==> config.mk <==
export PLATFORM = ihp-sg13g2
export DESIGN_NAME = pipeline_main_control_flat
export DESIGN_NICKNAME = d
export VERILOG_FILES = /design/src/rtl/pipeline_main_control_if.sv /design/src/rtl/pipeline_main_control.sv /design/src/flat_wrapper.sv
export SDC_FILE = /design/constraint.sdc
export NUM_CORES = 1
export LEC_CHECK = 0
export BUFFER_PORTS_ARGS = -buffer_cell sg13g2_buf_2
export CORE_AREA = 18 18 81 84
export CTS_CLUSTER_DIAMETER = 40
export CTS_CLUSTER_SIZE = 7
export DETAILED_ROUTE_END_ITERATION = 10
export DIE_AREA = 0 0 99 102
export SLEW_MARGIN = 20
export SYNTH_ARGS = -nofsm -noshare
export SYNTH_HDL_FRONTEND = slang
export SYNTH_SLANG_ARGS = --single-unit
export TNS_END_PERCENT = 100
==> constraint.sdc <==
create_clock -name clk -period 0.8 [get_ports clk]
set_input_delay 0.12 -clock clk [delete_from_list [all_inputs] [get_ports clk]]
set_output_delay 0.12 -clock clk [all_outputs]
set_load 0.02 [all_outputs]
==> src/rtl/pipeline_main_control_if.sv <==
// rtl/pipeline_main_control_if.sv - opcode/zero-flag in, control bundle out, between datapath and main control
// Optional ILLEGAL_OP_TRAP_EN adds the sticky illegal_op signal.
interface pipeline_main_control_if;
  logic [5:0] opcode;
  logic       is_zero;
  logic       reg_dst;
  logic       reg_write;
  logic [1:0] alu_op;
  logic       alu_src;
  logic       mem_read;
  logic       mem_write;
  logic       mem_to_reg;
  logic       branch;
  logic       jump;
  logic       branch_taken;
  logic       squash;
  logic       halted;
`ifdef ILLEGAL_OP_TRAP_EN
  logic       illegal_op;

  modport master (
    output opcode, is_zero,
    input  reg_dst, reg_write, alu_op, alu_src, mem_read, mem_write, mem_to_reg,
    input  branch, jump, branch_taken, squash, halted, illegal_op
  );
  modport slave (
    input  opcode, is_zero,
    output reg_dst, reg_write, alu_op, alu_src, mem_read, mem_write, mem_to_reg,
    output branch, jump, branch_taken, squash, halted, illegal_op
  );
`else
  modport master (
    output opcode, is_zero,
    input  reg_dst, reg_write, alu_op, alu_src, mem_read, mem_write, mem_to_reg,
    input  branch, jump, branch_taken, squash, halted
  );
  modport slave (
    input  opcode, is_zero,
    output reg_dst, reg_write, alu_op, alu_src, mem_read, mem_write, mem_to_reg,
    output branch, jump, branch_taken, squash, halted
  );
`endif
endinterface

==> src/rtl/pipeline_main_control.sv <==
// rtl/pipeline_main_control.sv - ID-stage main control with branch tracking, squash and halt
// Optional ILLEGAL_OP_TRAP_EN: unlisted opcodes set sticky illegal_op and halt.
module pipeline_main_control #(
  parameter int          BR_SQUASH   = 3,
  parameter int          J_SQUASH    = 1,
  parameter logic [5:0]  HALT_OPCODE = 6'h3F
) (
  input logic                    clk,
  input logic                    rst,
  pipeline_main_control_if.slave ctl
);
  localparam int SQ_MAX = (BR_SQUASH > J_SQUASH) ? BR_SQUASH : J_SQUASH;
  localparam int CNT_W  = (SQ_MAX > 2) ? $clog2(SQ_MAX) : 1;
  localparam logic [CNT_W-1:0] BR_LOAD = CNT_W'((BR_SQUASH > 0) ? BR_SQUASH - 1 : 0);
  localparam logic [CNT_W-1:0] J_LOAD  = CNT_W'((J_SQUASH > 0) ? J_SQUASH - 1 : 0);

  typedef enum logic [1:0] {RUN, SQUASH, HALT} ctlState_t;

  ctlState_t        state, stateNext;
  logic [CNT_W-1:0] sqCnt, sqCntNext;
  logic             brEx, brMem;
  logic             issue, taken, haltReq, isHaltOp;
  logic             dRegDst, dRegWrite, dAluSrc, dMemRead, dMemWrite, dMemToReg, dBranch, dJump;
  logic [1:0]       dAluOp;

  always_comb begin
    dRegDst   = 1'b0;
    dRegWrite = 1'b0;
    dAluOp    = 2'b00;
    dAluSrc   = 1'b0;
    dMemRead  = 1'b0;
    dMemWrite = 1'b0;
    dMemToReg = 1'b0;
    dBranch   = 1'b0;
    dJump     = 1'b0;
    case (ctl.opcode)
      6'h00: begin dRegDst = 1'b1; dRegWrite = 1'b1; dAluOp = 2'b10; end
      6'h23: begin dAluSrc = 1'b1; dMemToReg = 1'b1; dRegWrite = 1'b1; dMemRead = 1'b1; end
      6'h2B: begin dAluSrc = 1'b1; dMemWrite = 1'b1; end
      6'h04: begin dBranch = 1'b1; dAluOp = 2'b01; end
      6'h02: dJump = 1'b1;
      6'h08: begin dAluSrc = 1'b1; dRegWrite = 1'b1; end
      default: ;
    endcase
  end

  // Decoded bundle only escapes while issuing; everything else is a bubble.
  assign issue          = (state == RUN) && !rst;
  assign ctl.reg_dst    = issue & dRegDst;
  assign ctl.reg_write  = issue & dRegWrite;
  assign ctl.alu_op     = issue ? dAluOp : 2'b00;
  assign ctl.alu_src    = issue & dAluSrc;
  assign ctl.mem_read   = issue & dMemRead;
  assign ctl.mem_write  = issue & dMemWrite;
  assign ctl.mem_to_reg = issue & dMemToReg;
  assign ctl.branch     = issue & dBranch;
  assign ctl.jump       = issue & dJump;

  assign taken            = brMem && ctl.is_zero && (state != HALT) && !rst;
  assign ctl.branch_taken = taken;
  assign ctl.squash       = (state == SQUASH) && !rst;
  assign ctl.halted       = (state == HALT) && !rst;
  assign isHaltOp         = (ctl.opcode == HALT_OPCODE);

`ifdef ILLEGAL_OP_TRAP_EN
  logic listed, illegalOp;
  assign listed  = (ctl.opcode inside {6'h00, 6'h23, 6'h2B, 6'h04, 6'h02, 6'h08});
  assign haltReq = isHaltOp || !listed;

  always_ff @(posedge clk) begin
    if (rst)
      illegalOp <= 1'b0;
    else if (issue && !taken && !listed && !isHaltOp)
      illegalOp <= 1'b1;
  end
  assign ctl.illegal_op = illegalOp;
`else
  assign haltReq = isHaltOp;
`endif

  // Taken-branch resolution outranks halt and jump: anything in ID then is wrong-path.
  always_comb begin
    stateNext = state;
    sqCntNext = sqCnt;
    case (state)
      RUN: begin
        if (taken) begin
          if (BR_SQUASH > 0) begin
            stateNext = SQUASH;
            sqCntNext = BR_LOAD;
          end
        end else if (haltReq) begin
          stateNext = HALT;
        end else if (dJump && (J_SQUASH > 0)) begin
          stateNext = SQUASH;
          sqCntNext = J_LOAD;
        end
      end
      SQUASH: begin
        if (taken && (BR_SQUASH > 0)) begin
          sqCntNext = BR_LOAD;
        end else if (sqCnt == '0) begin
          stateNext = RUN;
        end else begin
          sqCntNext = sqCnt - CNT_W'(1);
        end
      end
      HALT:    stateNext = HALT;
      default: stateNext = RUN;
    endcase
  end

  always_ff @(posedge clk) begin
    if (rst) begin
      state <= RUN;
      sqCnt <= '0;
      brEx  <= 1'b0;
      brMem <= 1'b0;
    end else begin
      state <= stateNext;
      sqCnt <= sqCntNext;
      if (taken) begin
        brEx  <= 1'b0;
        brMem <= 1'b0;
      end else begin
        brEx  <= ctl.branch;
        brMem <= brEx;
      end
    end
  end
endmodule
==> src/flat_wrapper.sv <==
// flat-port wrapper written by rule: the top's interface ports become plain ports
module pipeline_main_control_flat 
#(
  parameter int          BR_SQUASH   = 3,
  parameter int          J_SQUASH    = 1,
  parameter logic [5:0]  HALT_OPCODE = 6'h3F
)
  (clk, rst, ctl_opcode, ctl_is_zero, ctl_reg_dst, ctl_reg_write, ctl_alu_op, ctl_alu_src, ctl_mem_read, ctl_mem_write, ctl_mem_to_reg, ctl_branch, ctl_jump, ctl_branch_taken, ctl_squash, ctl_halted);
  pipeline_main_control_if ctl_i ();
  input logic clk;
  input logic rst;
  input wire logic [$bits(ctl_i.opcode)-1:0] ctl_opcode;
  input wire logic [$bits(ctl_i.is_zero)-1:0] ctl_is_zero;
  output wire logic [$bits(ctl_i.reg_dst)-1:0] ctl_reg_dst;
  output wire logic [$bits(ctl_i.reg_write)-1:0] ctl_reg_write;
  output wire logic [$bits(ctl_i.alu_op)-1:0] ctl_alu_op;
  output wire logic [$bits(ctl_i.alu_src)-1:0] ctl_alu_src;
  output wire logic [$bits(ctl_i.mem_read)-1:0] ctl_mem_read;
  output wire logic [$bits(ctl_i.mem_write)-1:0] ctl_mem_write;
  output wire logic [$bits(ctl_i.mem_to_reg)-1:0] ctl_mem_to_reg;
  output wire logic [$bits(ctl_i.branch)-1:0] ctl_branch;
  output wire logic [$bits(ctl_i.jump)-1:0] ctl_jump;
  output wire logic [$bits(ctl_i.branch_taken)-1:0] ctl_branch_taken;
  output wire logic [$bits(ctl_i.squash)-1:0] ctl_squash;
  output wire logic [$bits(ctl_i.halted)-1:0] ctl_halted;
  assign ctl_i.opcode = ctl_opcode;
  assign ctl_i.is_zero = ctl_is_zero;
  assign ctl_reg_dst = ctl_i.reg_dst;
  assign ctl_reg_write = ctl_i.reg_write;
  assign ctl_alu_op = ctl_i.alu_op;
  assign ctl_alu_src = ctl_i.alu_src;
  assign ctl_mem_read = ctl_i.mem_read;
  assign ctl_mem_write = ctl_i.mem_write;
  assign ctl_mem_to_reg = ctl_i.mem_to_reg;
  assign ctl_branch = ctl_i.branch;
  assign ctl_jump = ctl_i.jump;
  assign ctl_branch_taken = ctl_i.branch_taken;
  assign ctl_squash = ctl_i.squash;
  assign ctl_halted = ctl_i.halted;
  pipeline_main_control #(.BR_SQUASH(BR_SQUASH), .J_SQUASH(J_SQUASH), .HALT_OPCODE(HALT_OPCODE)) u_core (.clk(clk), .rst(rst), .ctl(ctl_i));
endmodule
* Word-level counts from Yosys, hierarchy flattened
Index checks and enable logic that the tools add are counted. W data, S select, Z words.
Cells by class: equality and inequality tests 15, add/sub/neg operators 1, reduce and logical (&&, ||, !) cells 16, bitwise gates (word level) 7, mux-type cells 21
Operator list (number):
- $mux W2 | 11
- $eq A6 B6 Y1 const B | 3
- $pmux W2 S2 | 2
- $and A1 B1 Y1 | 7
- $mux W1 | 7
- $eq A6 B2 Y1 const B | 1
- $eq A6 B3 Y1 const B | 1
- $eq A6 B4 Y1 const B | 1
- $logic_and A1 B1 Y1 | 6
- $logic_not A6 Y1 | 1
- $ne A2 B2 Y1 const B | 3
- $ne A3 B3 Y1 const B | 2
- $pmux W2 S3 | 1
- $reduce_or A3 Y1 | 2
- $logic_not A2 Y1 | 2
- $ne A4 B2 Y1 const B | 1
- $reduce_and A4 Y1 | 1
- $ne A3 B2 Y1 const B | 1
- $reduce_and A3 Y1 | 1
- $eq A2 B1 Y1 const B | 1
- $eq A2 B2 Y1 const B | 1
- $reduce_bool A2 Y1 | 1
- $reduce_or A2 Y1 | 1
- $sub A2 B1 Y2 const B | 1
- $logic_not A1 Y1 | 1
Word-level totals: output and inout port bits 13, flip-flop bits (word level) 6, input bits 9, logic and storage cells 64

* Logic depth before layout (Yosys ltp)
Gate-level depths: netlist (run 1).
depth after elaboration 6, depth in mapped cells 4, depth with buffers taken out 4

* Least setup slack after synthesis (run 1)
OpenSTA, ideal clock, no wires.
path kind register to output, from register u_core.state[1], to output port ctl_mem_to_reg, data arrival time 977 ps, setup slack -297 ps, cell stages (with the launch flop) 5, required time 680 ps, buffers on the path 1, cell sequence dfrbpq_1 nor3_2 nand3b_1 nor3_1 buf_1
Between the ends: longest elaborated chain between the ends 3
RTL lines:
- start: declaration | line pipeline_main_control.sv:19 | ctlState_t state, stateNext;
- start signal: assignment | line pipeline_main_control.sv:120 | state <= stateNext;
- $logic_not A2 Y1 | line pipeline_main_control.sv:48 | assign issue = (state == RUN) && !rst;
- $logic_and A1 B1 Y1 | line pipeline_main_control.sv:48
- $and A1 B1 Y1
- end: declaration | line flat_wrapper.sv:20 | output wire logic [$bits(ctl_i.mem_to_reg)-1:0] ctl_mem_to_reg;
Every way passes these cells.

* Final worst setup path (run 1)
from register u_core.state[1], to output port ctl_mem_to_reg
Between the ends: longest elaborated chain between the ends 3
RTL lines:
- $logic_not A2 Y1 | line pipeline_main_control.sv:48
- $logic_and A1 B1 Y1 | line pipeline_main_control.sv:48
- $and A1 B1 Y1 | line pipeline_main_control.sv:55 | assign ctl.mem_to_reg = issue & dMemToReg;
Every way passes these cells.

==> results of run 1 <==
-- final cells by class --
| cell class | instances | area (um^2) | share of cell area |
|---|---|---|---|
| clock buffers | 3 | 27.2 | 0.0218 |
| inverters | 5 | 30.8 | 0.0247 |
| multi-input cells | 42 | 457 | 0.366 |
| flip-flops and latches | 6 | 298 | 0.238 |
| tie cells | 6 | 43.5 | 0.0348 |
| repair buffers | 40 | 394 | 0.315 |
-- synthesized netlist by cell type --
cell,n,area [um^2]
buf_1,3,21.8
nor2_2,2,21.8
and4_1,3,43.5
or3_1,1,12.7
nor3_2,2,32.7
dfrbpq_1,6,294
nand4_1,3,32.7
nor2_1,7,50.8
inv_1,4,21.8
o21ai_1,1,9.07
nor4_1,2,21.8
and2_1,4,36.3
a21oi_1,4,36.3
or2_1,1,9.07
a22oi_1,1,10.8
nand3b_1,1,12.7
nor2b_1,1,9.07
nor3_1,4,36.3
inv_2,1,7.26
a21o_1,2,25.4
tiehi,1,7.26
nand3_1,1,9.07
nand2_1,2,14.5
-- state kept, by name, summed over array words and instances, names as in the netlist --
name and count:
u_core.brEx 1, u_core.brMem 1, u_core.sqCnt 2, u_core.state 2
-- kinds of logic after synthesis --
| kind of cell | Yosys count | synth area share |
|---|---|---|
| other | 1 | 0.00935 |
| DFF | 6 | 0.379 |
| and+or+nand+nor | 34 | 0.442 |
| AOI/OAI and AO/OA | 8 | 0.105 |
| buffers and inverters | 8 | 0.0654 |
-- critical path: cells and delay by family, from the launching register on --
kind	cells	cell delay [ns]
buffers and inverters	2	0.23
DFF	1	0.19
and+or+nand+nor	3	0.29
-- layer usage --
layer / global-route usage / vias up / part of all wire
Metal3: 0.0438 / 7 / 0.38
Metal5: 0 / - / 0
Metal4: 0 / 0 / 0.012
Metal2: 0.0874 / 230 / 0.60
Metal1: - / 290 / -
-- per-stage QoR --
stage | worst slack [ns] | total power, mW
final | -0.173 | 0.627
after floorplan | -0.129 | 0.440
after detailed placement | -0.0994 | 0.485
after CTS | -0.184 | 0.631
after global placement | -0.0867 | 0.482
after global routing | -0.270 | 0.650
-- worst paths after layout --
path,endpoint,slack [ns],cells after the start
hold / removal,u_core.sqCnt[0],0.30,3
setup / recovery,ctl_mem_to_reg,-0.17,5
setup reg to reg,u_core.brEx,-0.05,5
hold reg to reg,u_core.brMem,0.34,2
-- power groups by stage --
stage / Combinational, mW / Sequential, mW / Clock (mW)
global placement: 0.0687 / 0.414 / 0
detailed placement: 0.0710 / 0.414 / 0
CTS: 0.0772 / 0.409 / 0.145
finish: 0.0780 / 0.409 / 0.140
floorplan: 0.0263 / 0.414 / 0
global route: 0.0862 / 0.409 / 0.156
-- repair_timing --
action                     in CTS  in global routing
gates resized for setup        10                  0
pin swaps                       6                  1
setup buffers                   2                  0
setup endpoints to repair      16                 18
hold endpoints to repair        0                  0
hold buffers                    0                  0
==> flow_metrics.tcl, run 1 <==
set metrics [dict create \
    grt_pass1_wl_mm 3.39 \
    rows 17 \
    cp_max_fo 4 \
    layout-drive-gt1-share 0.382 \
    violations "setup timing" \
    taps 0 \
    whs_ns 0.298 \
    power.density_mw_per_mm2 502 \
    netlist_area_um2 777 \
    numCtsBuffers 3 \
    peakVddDrop_mv 4.89 \
    drcViolationCount 0 \
    drt_wl_total_mm 2.11 \
    clockPowerShare 0.224 \
    min-delay-path-class "in2reg" \
    combPwrFrac 0.124 \
    crit_start "u_core.state[1]" \
    setup_tns_ns -1.89 \
    critPathArrivalTime_ns 0.85 \
    wirelength_metal2_mm 1.27 \
    finalWeightedCongestion 0.547 \
    clock_skew_ns 0.000983 \
    first_global_vias 529 \
    cts_root_buf "buf_2" \
    final_area_mm2 0.00125 \
    p_int_uw 517 \
    vias 527 \
    finalCritPeriodShare 1.22 \
    rsz0062_at_grt "yes" \
    die-area_mm2 0.0101 \
    core_mm2 0.00401 \
    r2r-start "u_core.state[1]" \
    critPathKind "reg2out" \
    layout_commonest_cell "buf_2" \
    first_pass_iters 4 \
    p_leak_nw 179 \
    avgViaCountPerCell 5.17 \
    status "finished with violations" \
    postSynthCellCount 57 \
    min_period_ns 0.973 \
    grt_usage 0.0317 \
    synth-seq-cells 6 \
    cts_tree "built" \
    clk-insertion-delay-late_ns 0.14 \
    start_util 0.194 \
    antenna_cells 0 \
    start_kind "flip-flop" \
    fillers 280 \
    ys_types 23 \
    slew_headroom 0.920 \
    min-delay-start "rst" \
    fin_nets 113 \
    critPathMaxStageDelay_ns 0.19 \
    drv_slew 0 \
    drv_fanout 0 \
    drt_iter0_drc 37 \
    tightestPinTransition_ns 0.200 \
    dr_wl_metal3_um 807 \
    power.share.sequential 0.652 \
    syn_to_final_growth_pct 61.0 \
    cts_buffer_depth 2 \
    pin_count 22 \
    yosysSeqAreaShare 0.379 \
    antenna_found_initial 0 \
    grt_max_degree 9 \
    dp.cells 97 \
    wl_per_cell_um 20.7 \
    worst_slack_ns -0.173 \
    p_switching_uw 110 \
    wl_metal4_um 26 \
    ant_nets 0 \
    crit_chain "nor3_2 -> nand3b_1 -> buf_4 -> nor3_2 -> buf_2" \
    syn_avg_cell_area_um2 13.6 \
    fin_cells 102 \
    cts_sinks 6 \
    grt_remaining_overflow 0 \
    setup_viol 15 \
    swShare 0.176 \
    die_y_um 102 \
    synth_warnings 1 \
    crit_path_end_kind "primary output" \
    max_cap_viol_count 0 \
    fmax_mhz 1030 \
    dpl-instance-area_mm2 0.00112 \
    detailed_place_hpwl_mm 1.79 \
    crit_slowest_cell "dfrbpq_2" \
    portBuffers 21 \
    hold_viol 0 \
    clk_pin_slew_ns 0.04 \
    fin_util 0.312 \
    die_w_um 99 \
    cp.required_ns 0.68 \
    layout_common_cells "20 x buf_2, 18 x buf_1, 6 x nor2_1, 6 x tiehi" \
    cts_max_level 1 \
    timing.critical_path.mode_cell "nor3_2" \
]
(Power assumes the default switching activity.)
==> inputs of run 2 (changes only) <==
- SETUP_SLACK_MARGIN: default -> 0.05
==> flow_metrics.tcl, run 2 (same netlist as run 1, synthesis figures left out) <==
set metrics [dict create \
    status "finished with violations" \
    violations "setup timing" \
    layout-drive-gt1-share 0.425 \
    grt_use_metal4 0 \
    cp_max_fo 4 \
    r2r-start "u_core.state[0]" \
    metal3_usage 0.0431 \
    fin_util 0.362 \
    cp.required_ns 0.68 \
    rows 17 \
    worst_slack_ns -0.227 \
    power.density_mw_per_mm2 449 \
    min_path_cells 3 \
    swShare 0.171 \
    power.share.sequential 0.628 \
    portBuffers 21 \
    drt_wl_total_mm 2.47 \
    peakVddDrop_mv 1.27 \
    grt_usage 0.0319 \
    p_switching_uw 112 \
    wl_per_cell_um 23.3 \
    min_period_ns 1.03 \
    crit_chain "nor3_2 -> nand3b_1 -> buf_4 -> buf_1 -> nor2_2 -> buf_8" \
    grt_max_degree 9 \
    drv_slew 0 \
    cts_buffer_depth 2 \
    first_pass_iters 4 \
    rrSetupSlack_ns -0.04 \
    start_kind "flip-flop" \
    tightestPinTransition_ns 0.168 \
    grt_pass1_wl_mm 3.44 \
    combPwrFrac 0.162 \
    setup_viol 17 \
    die_w_um 99 \
    finalCritPeriodShare 1.28 \
    pre_cts_slack_ns -0.107 \
    layout_common_cells "19 x buf_1, 14 x buf_2, 11 x buf_8" \
    rr_worst_depth 6 \
    drt_iter0_drc 41 \
    cts_max_level 1 \
    numCtsBuffers 3 \
    whs_ns 0.320 \
    vias 587 \
    layout_commonest_cell "buf_1" \
    critPathArrivalTime_ns 0.91 \
    clockPowerShare 0.210 \
    min-delay-start "rst" \
    cts_sinks 6 \
    crit_start "u_core.state[0]" \
    fin_nets 117 \
    avgViaCountPerCell 5.54 \
    clk_pin_slew_ns 0.04 \
    grt.metal2_usage 0.0893 \
    cts_root_buf "buf_2" \
    max_cap_viol_count 0 \
    clock_skew_ns 0.00180 \
    ant_nets 0 \
    syn_to_final_growth_pct 86.7 \
    p_leak_nw 170 \
    rsz0062_at_grt "yes" \
    detailed_place_hpwl_mm 1.80 \
    fmax_mhz 973 \
    hold_end "u_core.sqCnt[0]" \
    critPathMaxStageDelay_ns 0.19 \
    core_mm2 0.00401 \
    cts_tree "built" \
    die_y_um 102 \
    finalPower_uw 651 \
    crit_path_end_kind "primary output" \
    taps 0 \
    slew_headroom 0.933 \
    antenna_found_initial 0 \
    hold_viol 0 \
    reg2reg_to "u_core.sqCnt[1]" \
    drcViolationCount 0 \
    antenna_cells 0 \
    pin_count 22 \
    grt_remaining_overflow 0 \
    largestRegisters "u_core.sqCnt (2), u_core.state (2)" \
    die-area_mm2 0.0101 \
    drv_fanout 0 \
    grt_busiest_layer "Metal2" \
    crit_slowest_cell "dfrbpq_2" \
    first_global_vias 532 \
    start_util 0.194 \
    clk-insertion-delay-late_ns 0.14 \
    p_int_uw 539 \
    critPathKind "reg2out" \
    min-delay-path-class "in2reg" \
    finalWeightedCongestion 0.527 \
]
## run 2: changes by cell type in the layout (fill, tap and decap cells not counted)
cell    before  now
buf_2       20   14
buf_8        4   11
nor2_1       6    4
nor2_2       3    5
buf_4        1    2
inv_4        0    1
buf_16       0    1
nor4_1       1    0
nor4_2       1    2
buf_1       18   19
inv_2        2    1
## run 2: layout make-up
class	instances	area, um^2
sequential	6	298
timing repair buffer	44	572
tie	6	43.5
multi-input combinational	42	475
inverter	5	34.5
clock buffer	3	27.2
fill	276	2560
## run 2: power by group through the flow
| stage | clock (mW) | combinational [mW] | sequential, mW |
|---|---|---|---|
| finish | 0.137 | 0.105 | 0.409 |
| global route | 0.153 | 0.113 | 0.408 |
| CTS | 0.141 | 0.0777 | 0.409 |
| detailed placement | 0 | 0.0710 | 0.414 |
| global placement | 0 | 0.0686 | 0.414 |
| floorplan | 0 | 0.0265 | 0.414 |
## run 2: through the flow
| stage | TNS, ns | area, um^2 | cells |
|---|---|---|---|
| floorplan | -0.193 | 833 | 62 |
| global placement | -0.424 | 1130 | 98 |
| detailed placement | -0.609 | 1130 | 98 |
| CTS | -2.06 | 1260 | 103 |
| global route | -2.95 | 1450 | 106 |
| finish | -2.13 | 1450 | 106 |
## run 2: worst max-delay path, delay by kind of cell, from the launching register on
| family | cells | cell delay, ns |
|---|---|---|
| buf+inv | 3 | 0.27 |
| flops | 1 | 0.19 |
| simple gates | 3 | 0.31 |
## run 2: what timing repair did
action	in CTS	in global routing
pin swaps	6	12
resized for setup	8	17
setup endpoints to repair	18	18
hold buffers	0	0
setup buffers	2	5
## run 2: how the worst max path moves through the flow
stage	to	slack [ns]
2_1_floorplan	ctl_mem_to_reg	-0.13
3_3_place_gp	ctl_jump	-0.09
3_5_place_dp	ctl_mem_write	-0.11
4_1_cts	ctl_reg_write	-0.18
5_1_grt	ctl_reg_write	-0.27
6_report	ctl_reg_write	-0.23
## run 2: metal layers
metal / vias up / wire (um)
Metal2: 259 / 1490
Metal5: - / 0
Metal3: 32 / 835
Metal4: 0 / 137
Metal1: 296 / -
==> inputs of run 3 (changes only) <==
- SKIP_CTS_REPAIR_TIMING: default -> 1
- SKIP_LAST_GASP: default -> 1
==> flow_metrics.tcl, run 3 (same netlist as run 1, synthesis figures left out) <==
set metrics [dict create \
    die_y_um 102 \
    core_mm2 0.00401 \
    cp.required_ns 0.68 \
    syn_to_final_growth_pct 56.5 \
    violations "setup timing" \
    fillers 296 \
    finalWeightedCongestion 0.527 \
    crit_start "u_core.state[1]" \
    power.density_mw_per_mm2 513 \
    layout-drive-gt1-share 0.382 \
    fmax_mhz 941 \
    min-delay-path-class "in2reg" \
    min_period_ns 1.06 \
    first_global_vias 518 \
    rsz0062_at_grt "yes" \
    die-area_mm2 0.0101 \
    critPathArrivalTime_ns 0.94 \
    p_leak_nw 177 \
    first_pass_iters 4 \
    avgViaCountPerCell 5.30 \
    finalCritPeriodShare 1.33 \
    clk-insertion-delay-late_ns 0.14 \
    r2r-start "u_core.state[0]" \
    hold_viol 0 \
    grt_max_degree 9 \
    status "finished with violations" \
    die_w_um 99 \
    layout_common_cells "23 x buf_2, 18 x buf_1, 6 x nor2_1, 6 x tiehi" \
    rr_worst_depth 5 \
    vias 541 \
    clk_pin_slew_ns 0.04 \
    crit_path_end_kind "primary output" \
    start_kind "flip-flop" \
    whs_ns 0.308 \
    pre_cts_slack_ns -0.107 \
    largestRegisters "u_core.sqCnt (2), u_core.state (2)" \
    grt_remaining_overflow 0 \
    drcViolationCount 0 \
    critical_path.endpoint "ctl_alu_src" \
    worst_slack_ns -0.263 \
    numCtsBuffers 3 \
    cp_max_fo 4 \
    layout_commonest_cell "buf_2" \
    drt_wl_total_mm 2.16 \
    drv_fanout 0 \
    reg2reg_to "u_core.sqCnt[0]" \
    taps 0 \
    drt_iter0_drc 41 \
    drv_slew 0 \
    grt_pass1_wl_mm 3.15 \
    max_cap_viol_count 0 \
    setup_viol 16 \
    fin_nets 113 \
    rrSetupSlack_ns -0.04 \
    cts_root_buf "buf_2" \
    pin_count 22 \
    start_util 0.194 \
    antenna_cells 0 \
    cts_sinks 6 \
    detailed_place_hpwl_mm 1.80 \
    rows 17 \
    antenna_found_initial 0 \
    critPathKind "reg2out" \
    slew_headroom 0.919 \
    cts_max_level 1 \
    portBuffers 21 \
    cts_buffer_depth 2 \
    ant_nets 0 \
    tightestPinTransition_ns 0.203 \
    peakVddDrop_mv 1.27 \
    clock_skew_ns 0.00134 \
    cts_tree "built" \
    wl_per_cell_um 21.2 \
    grt_usage 0.0290 \
]
run 3: worst min-delay path by stage:
stage / depth (start not counted) / end / startpoint
detailed placement: 2 / u_core.brMem / u_core.brEx
CTS: 3 / u_core.sqCnt[0] / rst
finish: 3 / u_core.sqCnt[0] / rst
global placement: 2 / u_core.brMem / u_core.brEx
floorplan: 1 / u_core.sqCnt[0] / rst
global route: 5 / u_core.state[1] / ctl_opcode[4]
run 3: through the flow:
step | std cells | util | area, um^2 | total power [mW] | TNS (ns)
2_1_floorplan | 62 | - | 833 | 0.441 | -0.193
3_3_place_gp | 98 | 0.281 | 1130 | 0.482 | -0.424
6_report | 102 | 0.303 | 1220 | 0.623 | -2.49
3_5_place_dp | 98 | 0.281 | 1130 | 0.485 | -0.609
4_1_cts | 101 | 0.288 | 1150 | 0.621 | -2.34
5_1_grt | 102 | 0.303 | 1220 | 0.645 | -3.37
run 3: cell type report:
type | count | area [um^2] | share of cell area
clock buffers | 3 | 27.2 | 0.0224
inverters | 5 | 30.8 | 0.0254
multi-input cells | 42 | 457 | 0.376
flip-flops and latches | 6 | 298 | 0.245
tie cells | 6 | 43.5 | 0.0358
repair buffers | 40 | 359 | 0.296
run 3: critical path, cell delays in order, from the launching register on:
cell	delay (ns)
dfrbpq_2	0.19
nor3_2	0.11
nand3b_1	0.22
a21oi_1	0.15
buf_2	0.14
run 3: power breakdown:
group,switching [mW],internal [mW],total [mW]
combinational,0.0438,0.0337,0.0775
sequential,0.000679,0.408,0.409
clock,0.0630,0.0735,0.137
total,0.107,0.515,0.623
run 3: metal layers:
| layer | vias up | wire length (um) | global-route usage |
|---|---|---|---|
| Metal1 | 291 | - | - |
| Metal2 | 234 | 1320 | 0.0780 |
| Metal3 | 16 | 803 | 0.0416 |
| Metal4 | 0 | 42 | 0 |
| Metal5 | - | 0 | 0 |
